## src/rtl/seq_div8by4.sv

```systemverilog
// Sequential 8/4 unsigned restoring divider, one quotient bit per clock, start/busy/done handshake.
// Optional DIV_SELFCHECK_EN adds chk_err, a q*b+r==a / r<b consistency flag on each result.
//
// state  | meaning
// -------+------------------------------------------------------------
// S_IDLE | waiting for start
// S_RUN  | iterating, one quotient bit per cycle (busy=1)
// S_DONE | one-cycle result strobe (done=1), may accept a new start
module seq_div8by4 (
  input  logic       clk,
  input  logic       rst,
  input  logic       start,
  input  logic [7:0] a,
  input  logic [3:0] b,
  output logic       busy,
  output logic       done,
  output logic [7:0] q,
  output logic [3:0] r,
`ifdef DIV_SELFCHECK_EN
  output logic       dz,
  output logic       chk_err
`else
  output logic       dz
`endif
);

  typedef enum logic [1:0] {
    S_IDLE = 2'd0,
    S_RUN  = 2'd1,
    S_DONE = 2'd2
  } state_t;

  state_t     state_q, state_d;
  logic [4:0] rem_q, rem_d;
  logic [7:0] qsr_q, qsr_d;
  logic [2:0] cnt_q, cnt_d;
  logic [3:0] b_q, b_d;
  logic [7:0] q_q, q_d;
  logic [3:0] r_q, r_d;
  logic       dz_q, dz_d;

  logic [4:0] rem_sh;
  logic       fits;
  logic [4:0] rem_nx;
  logic [7:0] qsr_nx;

`ifdef DIV_SELFCHECK_EN
  logic [7:0]  a_q, a_d;
  logic        chk_q, chk_d;
  logic [11:0] chk_sum;
  logic        chk_bad;
`endif

  // One restoring step: shift in the next dividend bit, subtract when it fits.
  always_comb begin
    rem_sh = {rem_q[3:0], qsr_q[7]};
    fits   = (rem_sh >= {1'b0, b_q});
    rem_nx = fits ? (rem_sh - {1'b0, b_q}) : rem_sh;
    qsr_nx = {qsr_q[6:0], fits};
  end

`ifdef DIV_SELFCHECK_EN
  always_comb begin
    chk_sum = ({4'b0000, qsr_nx} * {8'b0000_0000, b_q}) + {8'b0000_0000, rem_nx[3:0]};
    chk_bad = (chk_sum != {4'b0000, a_q}) || (rem_nx[3:0] >= b_q);
  end
`endif

  always_comb begin
    state_d = state_q;
    rem_d   = rem_q;
    qsr_d   = qsr_q;
    cnt_d   = cnt_q;
    b_d     = b_q;
    q_d     = q_q;
    r_d     = r_q;
    dz_d    = dz_q;
`ifdef DIV_SELFCHECK_EN
    a_d     = a_q;
    chk_d   = 1'b0;
`endif

    case (state_q)
      S_IDLE, S_DONE: begin
        state_d = S_IDLE;
        if (start) begin
          b_d = b;
`ifdef DIV_SELFCHECK_EN
          a_d = a;
`endif
          if (b != 4'd0) begin
            state_d = S_RUN;
            rem_d   = 5'd0;
            qsr_d   = a;
            cnt_d   = 3'd7;
          end else begin
            state_d = S_DONE;
            q_d     = 8'hFF;
            r_d     = 4'hF;
            dz_d    = 1'b1;
          end
        end
      end

      S_RUN: begin
        rem_d = rem_nx;
        qsr_d = qsr_nx;
        cnt_d = cnt_q - 3'd1;
        if (cnt_q == 3'd0) begin
          state_d = S_DONE;
          q_d     = qsr_nx;
          r_d     = rem_nx[3:0];
          dz_d    = 1'b0;
`ifdef DIV_SELFCHECK_EN
          chk_d   = chk_bad;
`endif
        end
      end

      default: state_d = S_IDLE;
    endcase
  end

  always_ff @(posedge clk or posedge rst) begin
    if (rst) begin
      state_q <= S_IDLE;
      rem_q   <= 5'd0;
      qsr_q   <= 8'd0;
      cnt_q   <= 3'd0;
      b_q     <= 4'd0;
      q_q     <= 8'd0;
      r_q     <= 4'd0;
      dz_q    <= 1'b0;
    end else begin
      state_q <= state_d;
      rem_q   <= rem_d;
      qsr_q   <= qsr_d;
      cnt_q   <= cnt_d;
      b_q     <= b_d;
      q_q     <= q_d;
      r_q     <= r_d;
      dz_q    <= dz_d;
    end
  end

`ifdef DIV_SELFCHECK_EN
  always_ff @(posedge clk or posedge rst) begin
    if (rst) begin
      a_q   <= 8'd0;
      chk_q <= 1'b0;
    end else begin
      a_q   <= a_d;
      chk_q <= chk_d;
    end
  end

  assign chk_err = chk_q;
`endif

  // busy/done decode straight from the state flops, so no input reaches an output combinationally.
  assign busy = (state_q == S_RUN);
  assign done = (state_q == S_DONE);
  assign q    = q_q;
  assign r    = r_q;
  assign dz   = dz_q;

endmodule

```

## config.mk

```make
export PLATFORM = asap7
export DESIGN_NAME = seq_div8by4
export DESIGN_NICKNAME = d
export VERILOG_FILES = /design/src/rtl/seq_div8by4.sv
export SDC_FILE = /design/constraint.sdc
export NUM_CORES = 1
export LEC_CHECK = 0
export ABC_AREA = 1
export BUFFER_PORTS_ARGS = -buffer_cell BUFx2_ASAP7_75t_R
export CAP_MARGIN = 5
export CORE_MARGIN = 3
export CORE_UTILIZATION = 57
export CORNER = BC
export DETAILED_ROUTE_END_ITERATION = 10
export PLACE_DENSITY = 0.81
export SETUP_SLACK_MARGIN = 15.0
export SLEW_MARGIN = 10
export SYNTH_ARGS = -nofsm -noshare
export SYNTH_HDL_FRONTEND = slang
export SYNTH_SLANG_ARGS = --single-unit
```

## constraint.sdc

```tcl
# times in ps, capacitances in fF
create_clock -name clk -period 230 [get_ports clk]
set_input_delay 23 -clock clk [delete_from_list [all_inputs] [get_ports clk]]
set_output_delay 23 -clock clk [all_outputs]
set_load 5 [all_outputs]
```

==> results.ini <==
[power_and_ir_drop]
switching_power_w=0.000687
power_density_nw_per_um2=43500
p_comb_frac=0.570
intPower_w=0.000744
clockPowerShare=0.084
leakage_nw=15.5
sequentialPowerShare=0.346
peakVddDrop_mv=8.50
swShare=0.480

[layout]
finalNetCount=275
nFillCells=233
insertedDiodeCount=0
syn_to_final_growth_pct=21.9
fin_util=0.746
layout-drive-gt1-share=0.277

[clock_network]
cts_made_buffers=5
path_clk_slew_ps=25
clk_latency_ps=39
cts_htree_levels=2
cts_setup_buffers=0
cts_buffer_depth=2
cts_resized=0
clock-sinks=34
cts_root_buffer=BUFx2
cts_tree=built

[synth]
synthCells=182
ys_ff_latch=34
synth_cell_types=27
synth_warnings=1
synthesis.area_um2=27.0
synth.avg_cell_area_um2=0.148
yosysSeqAreaShare=0.478

[drt]
vias=1787
final_antenna_net_count=0
wirelength_um=498
drt_iter0_drc=51
dr.pass1.iters=3
routedWlPerCell_um=1.62
drc=0
drt-vias-per-instance=5.80

[worst_setup_path]
required_ps=255
cp_max_fo=14
reg2reg_slack_ps=28
path_class=flop to flop
cp-end-kind=flop
reg2regPathDepth=7
r2r-end=r[2]
arrival_ps=227
r2r-start=state_q[1]
worst_setup_path_start_kind=flop

[placed_design]
routabilityCongestion=0.497
portBuffers=29
dp_hpwl_um=410

[sta]
max_freq_mhz=4950
slew_headroom=0.758
fin_skew_ps=3.67
tns_ps=0
rsz0062_at_grt=no
finalMaxSlewViolations=0
min_period_ps=202
timing.hold.ws_ps=3.39
hold_viol_final=0
setup_viol=0
tightest_slew_ps=77.4
fin_crit_sh=0.878

[worst_hold_path]
hold_class=primary input to flop
hold_start=b[1]
worstHoldPathCells=3
min_to=b_q[1]

[floorplanning]
core_um2=44.1
rows=24
start_util=0.612
dieArea_um2=166
ios=30
die_w_um=12.9
die_h_um=12.9

[run_status]
status=complete, no violations

[grt]
grt_pass1_vias=1732
grt.total_usage=0.0377
grt-ovfl-total=0
grt_max_degree=35
grt_pass1_wl_um=806

[job]
timing.max_cap.violations=0

-- critical path, stage by stage, from the launching register on --
cell and delay, ps:
DFFASRHQNx1 64, INVx3 10, NOR2x2 21, INVx6 15, NOR2x2 12, NOR2x2 26, AND2x2 26, AOI21x1 9
-- how the worst max path moves through the flow --
stage / cells past startpoint / start / to
floorplan: 7 / state_q[1] / dz
global placement: 7 / state_q[1] / r[0]
detailed placement: 7 / state_q[1] / r[1]
CTS: 7 / state_q[1] / r[1]
global route: 7 / state_q[1] / r[0]
finish: 7 / state_q[1] / r[2]
-- synthesized netlist by cell type, drive strengths merged --
cell type  number  area share
NAND2          21       0.072
OAI21          12       0.052
AND3            8       0.026
AND4            1      0.0038
INV            42       0.074
AND2            6       0.022
AOI21           7       0.030
TIEHI           1      0.0016
XNOR2           3       0.018
AOI22          10       0.054
AOI221          5       0.038
BUF             3       0.018
AO21           12       0.039
OR2             1      0.0032
XOR2            1      0.0059
NOR2           14       0.056
DFFASRHQN      34        0.48
FA              1      0.0076
-- cell usage in the layout (no fill, tap or decap), drive strengths merged, types with 3 or more instances in the layout --
cell       instances
BUF               45
INV               45
DFFASRHQN         34
TIEHI             34
NAND2             21
NOR2              14
OAI21             12
AO21              12
AOI22             10
AND3               8
AOI21              7
AND2               6
AOI221             5
XNOR2              3
-- metrics by stage --
step	setup WS, ps	cells	total power [W]	cell area [um^2]
floorplan	42.3	215	0.00121	28.4
global placement	35.4	292	0.00131	31.7
detailed placement	34.9	292	0.00132	31.7
CTS	30.9	308	0.00144	32.9
global route	23.7	308	0.00149	32.9
finish	28.2	308	0.00143	32.9
-- per-layer routing --
metal	wire length (um)	part of all wire	vias to the layer above	GRT usage
M7	0	0	-	0
M6	0	0	0	0
M5	23	0.046	0	0.0149
M4	61	0.12	21	0.0214
M3	226	0.45	98	0.0684
M2	186	0.37	975	0.0801
M1	-	-	693	-
-- sequential cells by signal, summed over array words and instances, names as in the netlist --
| name | cells |
|---|---|
| dz | 1 |
| q | 8 |
| state_q | 2 |
| cnt_q | 3 |
| r | 4 |
| b_q | 4 |
| qsr_q | 8 |
| rem_q | 4 |
-- cell type report --
cell class                 count  area (um^2)  area share
tap                           48         1.40      0.0426
inverter                      42         2.00      0.0607
clock buffer                   5        0.365      0.0111
sequential                    34         12.9       0.392
timing repair buffer          40         2.96      0.0900
clock inverter                 3        0.248     0.00754
multi-input combinational    102         11.5       0.351
tie                           34         1.49      0.0452
-- kinds of logic (layout without fill, tap and decap cells) --
family	after synthesis	after routing	synth area share
xor+xnor	4	4	0.0238
simple gates	51	51	0.183
buf+inv	45	90	0.0924
other cells	1	34	0.00162
fa+ha+maj	1	1	0.00757
compound gates	46	46	0.214
flops	34	34	0.478
-- timing repair --
action,in CTS,in global routing
hold buffers,8,0
setup endpoints to repair,0,0
endpoints found under the hold margin,8,0
-- power groups by stage --
stage	clock network [W]	registers [W]	logic, W
floorplan	0	0.000490	0.000721
global placement	0	0.000502	0.000811
detailed placement	0	0.000505	0.000817
CTS	0.000121	0.000497	0.000821
global route	0.000127	0.000505	0.000857
finish	0.000120	0.000496	0.000816
Note: power is estimated with default switching activity, not from simulation.
